## config.mk

```make
export PLATFORM = ihp-sg13g2
export DESIGN_NAME = inst_queue
export DESIGN_NICKNAME = d
export VERILOG_FILES = /design/src/rtl/inst_queue.sv
export SDC_FILE = /design/constraint.sdc
export NUM_CORES = 1
export LEC_CHECK = 0
export ABC_AREA = 1
export BUFFER_PORTS_ARGS = -buffer_cell sg13g2_buf_2
export CAP_MARGIN = 20
export CORE_ASPECT_RATIO = 0.8
export CORE_MARGIN = 22
export CORE_UTILIZATION = 40
export DETAILED_ROUTE_END_ITERATION = 10
export GPL_ROUTABILITY_DRIVEN = 0
export GPL_TIMING_DRIVEN = 0
export HOLD_SLACK_MARGIN = 0.03
export PLACE_DENSITY = 0.68
export SLEW_MARGIN = 0
export SYNTH_ARGS = -nofsm -noshare
export SYNTH_HDL_FRONTEND = slang
export SYNTH_SLANG_ARGS = --single-unit
```

## constraint.sdc

```tcl
create_clock -name clk -period 1.15 [get_ports clk]
set_clock_uncertainty 0.05 [all_clocks]
set_input_delay 0.0575 -clock clk [delete_from_list [all_inputs] [get_ports clk]]
set_output_delay 0.0575 -clock clk [all_outputs]
set_load 0.01 [all_outputs]
```

## src/rtl/inst_queue.sv

```systemverilog
// Fetch-to-decode instruction queue: DEPTH-entry circular buffer with flush.
// Optional zero-latency empty-queue bypass enabled by defining IQ_BYPASS_EN.
module inst_queue #(
  parameter int DEPTH = 4,
  parameter int PTR_W = 2
) (
  input  logic             clk,
  input  logic             rst,
  input  logic             flush,
  input  logic             in_valid,
  input  logic [31:0]      in_pc,
  input  logic [31:0]      in_inst,
  output logic             in_ready,
  output logic             out_valid,
  output logic [31:0]      out_pc,
  output logic [31:0]      out_inst,
  output logic             out_misalign,
  input  logic             out_ready,
  output logic [PTR_W:0]   count
);

  localparam logic [PTR_W:0] FULL = (PTR_W+1)'(DEPTH);

  logic [31:0]      pc_q   [DEPTH];
  logic [31:0]      inst_q [DEPTH];
  logic [DEPTH-1:0] mis_q;

  logic [PTR_W-1:0] wr_ptr_q, wr_ptr_d, rd_ptr_q, rd_ptr_d;
  logic [PTR_W:0]   count_q, count_d;
  logic             empty, push, pop, byp;

  assign empty    = (count_q == '0);
  assign in_ready = (count_q != FULL);
  assign count    = count_q;

`ifdef IQ_BYPASS_EN
  assign byp = empty & in_valid & ~flush;
`else
  assign byp = 1'b0;
`endif

  // A bypassed word that decode takes immediately is never written.
  assign push = in_valid & in_ready & ~flush & ~(byp & out_ready);
  assign pop  = ~empty & out_ready & ~flush;

  always_comb begin
    wr_ptr_d = wr_ptr_q;
    rd_ptr_d = rd_ptr_q;
    count_d  = count_q;
    if (flush) begin
      wr_ptr_d = '0;
      rd_ptr_d = '0;
      count_d  = '0;
    end else begin
      if (push) wr_ptr_d = wr_ptr_q + 1'b1;
      if (pop)  rd_ptr_d = rd_ptr_q + 1'b1;
      case ({push, pop})
        2'b10:   count_d = count_q + 1'b1;
        2'b01:   count_d = count_q - 1'b1;
        default: count_d = count_q;
      endcase
    end
  end

  always_ff @(posedge clk or posedge rst) begin
    if (rst) begin
      wr_ptr_q <= '0;
      rd_ptr_q <= '0;
      count_q  <= '0;
    end else begin
      wr_ptr_q <= wr_ptr_d;
      rd_ptr_q <= rd_ptr_d;
      count_q  <= count_d;
    end
  end

  // Entry payload is never reset; count alone decides what is valid.
  always_ff @(posedge clk) begin
    if (push) begin
      pc_q[wr_ptr_q]   <= in_pc;
      inst_q[wr_ptr_q] <= in_inst;
      mis_q[wr_ptr_q]  <= (in_pc[1:0] != 2'b00);
    end
  end

  always_comb begin
    out_valid    = ~empty;
    out_pc       = empty ? 32'h0 : pc_q[rd_ptr_q];
    out_inst     = empty ? 32'h0 : inst_q[rd_ptr_q];
    out_misalign = ~empty & mis_q[rd_ptr_q];
`ifdef IQ_BYPASS_EN
    if (byp) begin
      out_valid    = 1'b1;
      out_pc       = in_pc;
      out_inst     = in_inst;
      out_misalign = (in_pc[1:0] != 2'b00);
    end
`endif
  end

endmodule

```

==> impl_metrics.csv, run 1 <==
group,metric,value,unit
floorplan,core,58900,sq um
grt,grt_max_degree,9,
sta,whs,0.128,ns
finish,final_core_util,0.685,
routing,ant_nets,0,
sta,setup_tns,-80.97,ns
routing,viasPerCell,5.75,
cts,cts_num_sinks,267,
place,dp_cells,1971,
grt,grt_pass1_vias,12600,
place,hpwl,44300,um
synth,ys_seq_elements,267,
critical_path,cp-endpoint,"wr_ptr_q[0]",
status,failed_checks,"setup timing",
sta,rsz0062_at_grt,"true",
routing,dr.pass1.iters,7,
synth,postSynthCellCount,1468,
power_and_ir_drop,power_density,1050,nW/um^2
synth,syn_area,24000,sq um
sta,fin_ws,-0.379,ns
cts,clock_latency,0.32,ns
worst_hold_path,hold_class,"in -> async",
sta,report.final.slew_viol_count,0,
finish,design_area,40400,sq um
cts,cts_max_level,3,
routing,wl_metal2,37800,um
routing,wl_metal4,3230,um
synth,ys_seq_area_frac,0.544,
critical_path,crit_start,"count[1]",
power_and_ir_drop,p_total,42.3,mW
cts,root_buffer,"buf_8",
routing,vias,12700,
finish,layout_commonest_cell,"dfrbpq_1",
critical_path,cp.arrival,1.65,ns
critical_path,regToRegEndpoint,"wr_ptr_q[0]",
cts,cts_buffer_depth,3,
power_and_ir_drop,vdd_drop_max,29.3,mV
grt,grt_overflow,0,
critical_path,worst_setup_path_start_kind,"flip-flop",
status,outcome,"complete, but fails checks",
finish,fillers,2460,
sta,slew_headroom,0.899,
finish,drive_above_1_share,0.417,
critical_path,r2r_slack,-0.38,ns
sta,fin_crit_sh,1.33,
routing,wl_metal3,29000,um
grt,grt.total_usage,0.0992,
critical_path,cp-end-kind,"flip-flop",
routing,routed_wl,70100,um
sta,fmax,0.654,GHz
critical_path,crit_type,"reg -> reg",
cts,cts.clk_slew.worst_paths,0.03,ns
place,port_buffers,138,
sta,min_period,1.53,ns
grt,antenna_found_initial,0,
floorplan,chipHeight,263,um
floorplan,die_area,83700,sq um
routing,first_iter_violations,722,
place,placed_area,28000,sq um
synth,synth.distinct_cells,23,
finish,num-nets-final,2276,
floorplan,fp-row-count,57,
critical_path,r2r_start,"count[1]",
sta,drv_fanout,0,
floorplan,fp.dieW,318,um
finish,antenna-diode-count,0,
sta,hold_viol,0,
cts,cts_buffers,43,
routing,top_layer_used,"Metal5",
floorplan,tap_cells,0,
critical_path,crit_required,1.27,ns
routing,drc,0,
cts,cts_tree,"built",
place,post-place-ws,-0.960,ns
critical_path,crit_path_max_fanout,3,
synth,syn_area_per_cell,16.4,sq um
finish,layout_common_cells,"262 x dfrbpq_1, 260 x tiehi, 239 x a21oi_2, 199 x buf_16, 168 x buf_2",
grt,grt_pass1_wl,95700,um
sta,worst_slew_pin_slew,0.252,ns
flow_run,maxCapViolations,0,
routing,routedWlPerCell,31.7,um
synth,yosys_warnings,1,
power_and_ir_drop,power.leakage,1700,nW
finish,fin_cells,2212,
floorplan,pin_count,139,
critical_path,reg2reg_depth,15,
floorplan,start_util,0.408,
sta,finalSetupViolCount,331,
finish,area_growth,68.0,%
cells in the mapped netlist (all sizes together):
cell type,count,share of area
xor2,1,0.00060
inv,141,0.032
a21oi,327,0.14
nor3,3,0.0014
nand2b,128,0.048
tiehi,1,0.00030
mux2,2,0.0015
nand3,69,0.026
nand2,81,0.025
nor2b,3,0.0011
or3,1,0.00053
buf,109,0.066
nor2,199,0.067
o21ai,136,0.051
dfrbpq,267,0.54
metal layers:
metal	vias to the layer above	global-route usage
Metal3	464	0.157
Metal1	6255	-
Metal5	-	0
Metal2	5999	0.247
Metal4	2	0.00272
what timing repair did:
| action | in CTS | in global routing |
|---|---|---|
| setup endpoints to repair | 330 | 332 |
| setup buffers | 98 | 75 |
| endpoints found under the hold margin | 260 | 0 |
| pin swaps | 72 | 61 |
| hold buffers | 67 | 0 |
| gates resized for setup | 706 | 337 |
worst min path at each step:
stage,start,endpoint,slack (ns),cells after the start
2_1_floorplan,in_inst[0],inst_q[2][0],0.11,2
3_3_place_gp,in_pc[23],pc_q[2][23],0.18,3
3_5_place_dp,in_pc[17],pc_q[2][17],0.18,3
4_1_cts,flush,rd_ptr_q[1],0.07,5
5_1_grt,rst,rd_ptr_q[0],0.11,2
6_report,rst,rd_ptr_q[0],0.13,2
where the power goes:
part	internal [mW]	switching [mW]	total, mW
registers	17.8	1.35	19.1
logic	7.53	6.93	14.5
clock network	5.73	3.02	8.75
flip-flops by register name, summed over array words and instances, names as in the netlist:
| register | cells |
|---|---|
| count | 3 |
| inst_q | 128 |
| mis_q | 4 |
| pc_q | 128 |
| rd_ptr_q | 2 |
| wr_ptr_q | 2 |
cell type report:
class | count | area, sq um | share of cell area
multi-input cells | 950 | 10200 | 0.252
repair buffers | 459 | 9800 | 0.243
inverters | 141 | 780 | 0.0193
flip-flops and latches | 267 | 13100 | 0.324
tie cells | 260 | 1890 | 0.0467
plain buffers | 85 | 2570 | 0.0638
clock buffers | 50 | 2070 | 0.0513
worst max-delay path, cell delays in order (launching register included):
cell,delay [ns]
dfrbpq_2,0.19
nor2_2,0.05
a21oi_2,0.12
nand3_1,0.15
buf_1,0.10
buf_1,0.07
buf_1,0.07
buf_1,0.07
buf_1,0.07
buf_1,0.07
buf_1,0.07
buf_2,0.07
buf_1,0.06
buf_1,0.06
buf_1,0.07
o21ai_1,0.05
cells by family (layout without fill, tap and decap cells):
kind of cell / count (synthesis) / count (layout) / share of synthesized area
buf+inv: 250 / 735 / 0.0976
other cells: 1 / 260 / 0.000302
compound gates: 463 / 463 / 0.186
xor+xnor: 1 / 1 / 0.000604
mux: 2 / 2 / 0.00151
simple gates: 484 / 484 / 0.169
flops: 267 / 267 / 0.544
(Power assumes the default switching activity.)
==> inputs of run 2 (changes only) <==
- CORE_UTILIZATION: 40 -> 30
- PLACE_DENSITY: 0.68 -> 0.55
==> impl_metrics.csv, run 2 (synthesized netlist as in run 1, its figures left out) <==
group,metric,value,unit
status,outcome,"complete, but fails checks",
status,failed_checks,"setup timing",
routing,vias,12100,
floorplan,fp-row-count,66,
place,placed_area,28000,sq um
grt,top_usage_layer,"Metal2",
routing,wl_metal3,31000,um
worst_hold_path,min_delay_path_depth,5,
finish,layout_commonest_cell,"dfrbpq_1",
sta,drv_fanout,0,
grt,grt_max_degree,9,
cts,cts_buffer_depth,3,
routing,ant_nets,0,
worst_hold_path,min_from,"flush",
place,hpwl,47100,um
critical_path,crit_path_max_fanout,8,
cts,clock_latency,0.27,ns
critical_path,cp.arrival,1.51,ns
cts,cts_tree,"built",
floorplan,start_util,0.305,
cts,cts_max_level,3,
floorplan,tap_cells,0,
finish,drive_above_1_share,0.426,
floorplan,core,78900,sq um
grt,gr-usage-metal2,0.184,
finish,fillers,4205,
critical_path,worst_setup_path_start_kind,"flip-flop",
sta,fin_ws,-0.268,ns
power_and_ir_drop,seq_power_share,0.446,
critical_path,reg2reg_depth,12,
grt,grt_pass1_wl,97600,um
critical_path,crit_required,1.24,ns
grt,grt_overflow,0,
flow_run,maxCapViolations,0,
critical_path,cp_common_cell,"buf_16",
critical_path,crit_start,"count[0]",
routing,drc,0,
critical_path,regToRegEndpoint,"pc_q[0][25]",
power_and_ir_drop,power_density,1050,nW/um^2
critical_path,worst_path_max_delay_cell,"dfrbpq_2",
critical_path,r2r_slack,-0.27,ns
power_and_ir_drop,power.leakage,2890,nW
finish,design_area,40800,sq um
sta,fin_crit_sh,1.23,
power_and_ir_drop,vdd_drop_max,32.5,mV
finish,layout_common_cells,"262 x dfrbpq_1, 260 x tiehi, 250 x a21oi_2, 214 x buf_16, 163 x buf_2",
routing,wl_metal2,35500,um
cts,root_buffer,"buf_16",
cts,cts_num_sinks,267,
finish,reg.largest.list,"inst_q x128, pc_q x128, mis_q x4",
grt,grt.total_usage,0.0791,
finish,antenna-diode-count,0,
finish,final_core_util,0.517,
sta,report.final.slew_viol_count,0,
power_and_ir_drop,p_clk_frac,0.221,
power_and_ir_drop,p_sw,11.1,mW
sta,fmax,0.705,GHz
grt,use_metal4,0.000554,
floorplan,fp.dieW,360,um
routing,dr.pass1.iters,4,
place,port_buffers,138,
finish,num-nets-final,2268,
grt,grt_use_metal3,0.136,
sta,slew_headroom,0.898,
worst_hold_path,holdPathEnd,"rd_ptr_q[1]",
critical_path,cp-end-kind,"flip-flop",
critical_path,crit_type,"reg -> reg",
routing,wl_metal4,1090,um
worst_hold_path,hold_class,"in -> reg",
sta,worst_slew_pin_slew,0.255,ns
routing,routedWlPerCell,30.7,um
cts,cts.clk_slew.worst_paths,0.03,ns
place,post-place-ws,-1.02,ns
grt,grt_pass1_vias,12800,
finish,area_growth,69.9,%
power_and_ir_drop,p_sw_frac,0.260,
floorplan,chipHeight,297,um
critical_path,crit_path_max_incr_delay,0.20,ns
sta,min_period,1.42,ns
power_and_ir_drop,p_int,31.6,mW
sta,finalSetupViolCount,328,
routing,viasPerCell,5.47,
sta,whs,0.167,ns
grt,antenna_found_initial,0,
power_and_ir_drop,p_total,42.7,mW
routing,routed_wl,67600,um
critical_path,r2r_start,"count[0]",
power_and_ir_drop,power_frac_comb,0.333,
routing,first_iter_violations,520,
cts,cts_buffers,43,
floorplan,die_area,107000,sq um
sta,hold_viol,0,
floorplan,pin_count,139,
sta,rsz0062_at_grt,"true",
critical_path,worstPathCellList,"nor2_2, a21oi_2, nand3_1, buf_2, nor2_2, buf_2, buf_8, buf_16, buf_16, buf_16, buf_16, a21oi_2",
run 2: cell count changes in the layout (fill, tap and decap cells not counted), sizes merged:
| cell | previous run | this run |
|---|---|---|
| dlygate4sd3 | 67 | 66 |
| buf | 527 | 520 |
run 2: metrics by stage:
stage,TNS (ns),instances
4_1_cts,-43.67,2179
2_1_floorplan,-0.0449,1727
5_1_grt,-71.49,2204
3_5_place_dp,-213.02,1971
3_3_place_gp,-58.38,1865
6_report,-46.69,2204
run 2: timing repair:
action / in CTS / in global routing
setup buffers: 108 / 54
pin swaps: 64 / 55
hold buffers: 66 / 0
gates resized for setup: 806 / 266
endpoints found under the hold margin: 258 / 0
setup endpoints to repair: 330 / 330
run 2: power groups by stage:
stage / logic, mW / clock network, mW / registers, mW
final: 14.2 / 9.44 / 19.0
after global routing: 15.4 / 9.81 / 19.2
after CTS: 13.0 / 9.46 / 18.9
after detailed placement: 9.42 / 0 / 18.9
after global placement: 8.94 / 0 / 18.8
after floorplan: 5.57 / 0 / 18.6
run 2: worst max-delay path by stage:
stage,endpoint,slack (ns),cells past startpoint
after floorplan,inst_q[0][14],-0.0009,9
after global placement,out_inst[13],-0.52,6
after detailed placement,pc_q[0][3],-1.02,10
after CTS,out_inst[13],-0.28,9
after global routing,out_pc[27],-0.35,10
final,pc_q[0][25],-0.27,12
run 2: critical path: cells and delay by family, from the launching register on:
| kind | cells | cell delay, ns |
|---|---|---|
| DFF | 1 | 0.20 |
| and+or+nand+nor | 3 | 0.28 |
| buffers and inverters | 7 | 0.60 |
| AOI/OAI and AO/OA | 2 | 0.16 |
run 2: cell type report:
class / count / area, sq um / share of cell area
Multi-Input combinational cell: 950 / 10300 / 0.251
Clock buffer: 50 / 2270 / 0.0556
Inverter: 141 / 786 / 0.0192
Tie cell: 260 / 1890 / 0.0462
Buffer: 82 / 2460 / 0.0603
Timing Repair Buffer: 454 / 10100 / 0.247
Sequential cell: 267 / 13100 / 0.321
run 2: metal layers:
layer | vias up | share of wire
Metal1 | 6236 | -
Metal2 | 5635 | 0.52
Metal3 | 180 | 0.46
Metal4 | 0 | 0.016
Metal5 | - | 0
==> inputs of run 3 (changes only) <==
- REMOVE_ABC_BUFFERS: unset -> 1
- SKIP_CTS_REPAIR_TIMING: unset -> 1
==> impl_metrics.csv, run 3 (synthesized netlist as in run 1, its figures left out) <==
group,metric,value,unit
finish,multi_input_area,9430,sq um
cts,cts_max_level,3,
cts,cts_tree,"built",
finish,area_growth,52.0,%
finish,design_area,36500,sq um
sta,fin_ws,-0.332,ns
power_and_ir_drop,p_int,30.3,mW
power_and_ir_drop,seq_power_share,0.468,
finish,drive_above_1_share,0.318,
status,outcome,"complete, but fails checks",
finish,reg.largest.list,"inst_q x128, pc_q x128, mis_q x4",
routing,routedWlPerCell,26.3,um
sta,rsz0062_at_grt,"true",
sta,min_period,1.48,ns
routing,routed_wl,56500,um
power_and_ir_drop,power_frac_comb,0.299,
floorplan,start_util,0.305,
sta,report.final.slew_viol_count,0,
finish,seqCellArea,13100,sq um
cts,root_buffer,"buf_16",
routing,wl_metal4,658,um
place,placed_area,26900,sq um
critical_path,crit_type,"reg -> reg",
place,hpwl,40100,um
critical_path,crit_required,1.24,ns
finish,fillers,4502,
sta,drv_fanout,0,
sta,whs,0.0950,ns
power_and_ir_drop,power.leakage,3030,nW
routing,ant_nets,0,
routing,drc,0,
routing,viasPerCell,5.34,
routing,wl_metal2,30500,um
floorplan,chipHeight,297,um
worst_hold_path,min_from,"flush",
power_and_ir_drop,vdd_drop_max,16.4,mV
finish,layout_commonest_cell,"dfrbpq_1",
grt,antenna_found_initial,0,
worst_hold_path,hold_class,"in -> reg",
routing,wl_metal3,25300,um
critical_path,crit_path_max_fanout,4,
sta,finalSetupViolCount,332,
grt,grt_max_degree,9,
routing,dr.pass1.iters,4,
finish,layout_common_cells,"263 x dfrbpq_1, 260 x tiehi, 172 x a21oi_1, 172 x buf_2, 155 x a21oi_2",
sta,slew_headroom,0.908,
power_and_ir_drop,p_clk_frac,0.233,
grt,grt.total_usage,0.0640,
critical_path,cp.arrival,1.57,ns
routing,first_iter_violations,392,
floorplan,pin_count,139,
flow_run,maxCapViolations,0,
cts,clock_latency,0.27,ns
cts,cts_buffer_depth,3,
critical_path,cp-end-kind,"flip-flop",
grt,grt_pass1_wl,79000,um
sta,fin_crit_sh,1.29,
place,port_buffers,138,
grt,grt_pass1_vias,11100,
status,failed_checks,"setup timing",
sta,worst_slew_pin_slew,0.230,ns
critical_path,worst_setup_path_start_kind,"flip-flop",
cts,cts_buffers,43,
floorplan,core,78900,sq um
critical_path,r2r_start,"count[1]",
floorplan,fp.dieW,360,um
floorplan,fp-row-count,66,
finish,num-nets-final,2209,
routing,vias,11500,
sta,hold_viol,0,
routing,top_layer_used,"Metal5",
grt,grt_overflow,0,
critical_path,crit_start,"count[1]",
cts,cts.clk_slew.worst_paths,0.02,ns
floorplan,tap_cells,0,
power_and_ir_drop,power_density,1100,nW/um^2
sta,fmax,0.675,GHz
cts,cts_num_sinks,267,
power_and_ir_drop,p_sw_frac,0.249,
floorplan,die_area,107000,sq um
finish,antenna-diode-count,0,
power_and_ir_drop,p_sw,10.1,mW
==> run 3: changes by cell type in the layout (fill, tap and decap cells not counted), moves of 53 or more <==
cell     before  now
buf_16      214  140
nor2_1       61  114
nor2_2      138   85
a21oi_1      77  172
a21oi_2     250  155
==> run 3: critical path, stage by stage, from the launching register on <==
cell	delay, ns
dfrbpq_2	0.20
nor2_2	0.06
a21oi_2	0.13
nand3_1	0.16
buf_2	0.11
buf_2	0.07
buf_1	0.06
buf_1	0.06
buf_1	0.07
buf_1	0.06
buf_1	0.07
buf_1	0.07
buf_1	0.07
buf_1	0.08
o21ai_1	0.04
==> run 3: power groups by stage <==
stage	clock network, mW	registers (mW)	logic [mW]
2_1_floorplan	0	18.6	4.82
3_3_place_gp	0	18.8	6.12
3_5_place_dp	0	18.9	8.75
4_1_cts	9.55	18.8	8.80
5_1_grt	9.89	19.1	13.3
6_report	9.41	18.9	12.1
==> run 3: through the flow <==
step           utilization  std cells  power, mW  setup TNS (ns)  setup WS (ns)
2_1_floorplan            -       1618       23.5         -778.65          -3.59
3_3_place_gp         0.324       1756       24.9        -1545.22          -6.73
6_report             0.463       2145       40.4          -54.55         -0.332
3_5_place_dp         0.341       1934       27.6         -250.28          -1.45
5_1_grt              0.463       2145       42.3          -90.55         -0.439
4_1_cts              0.369       1984       37.2         -273.67          -1.46
==> run 3: final timing paths <==
path,slack [ns],cells past startpoint,to
worst min-delay path,0.1,6,count[0]
worst max register to register,-0.33,14,wr_ptr_q[0]
min in group asynchronous,0.12,2,rd_ptr_q[0]
worst min register to register,0.25,2,inst_q[1][26]
max in group asynchronous,0.90,2,wr_ptr_q[1]
worst max-delay path,-0.33,14,wr_ptr_q[0]
==> run 3: per-layer routing <==
metal,vias up,GRT usage
Metal5,-,0
Metal4,2,0.000871
Metal3,111,0.109
Metal2,5215,0.150
Metal1,6126,-
==> run 3: cell type report <==
class | count | share of cell area
Sequential cell | 267 | 0.358
Multi-Input combinational cell | 950 | 0.258
Timing Repair Buffer | 477 | 0.248
Clock buffer | 50 | 0.0621
Tie cell | 260 | 0.0517
Inverter | 141 | 0.0220
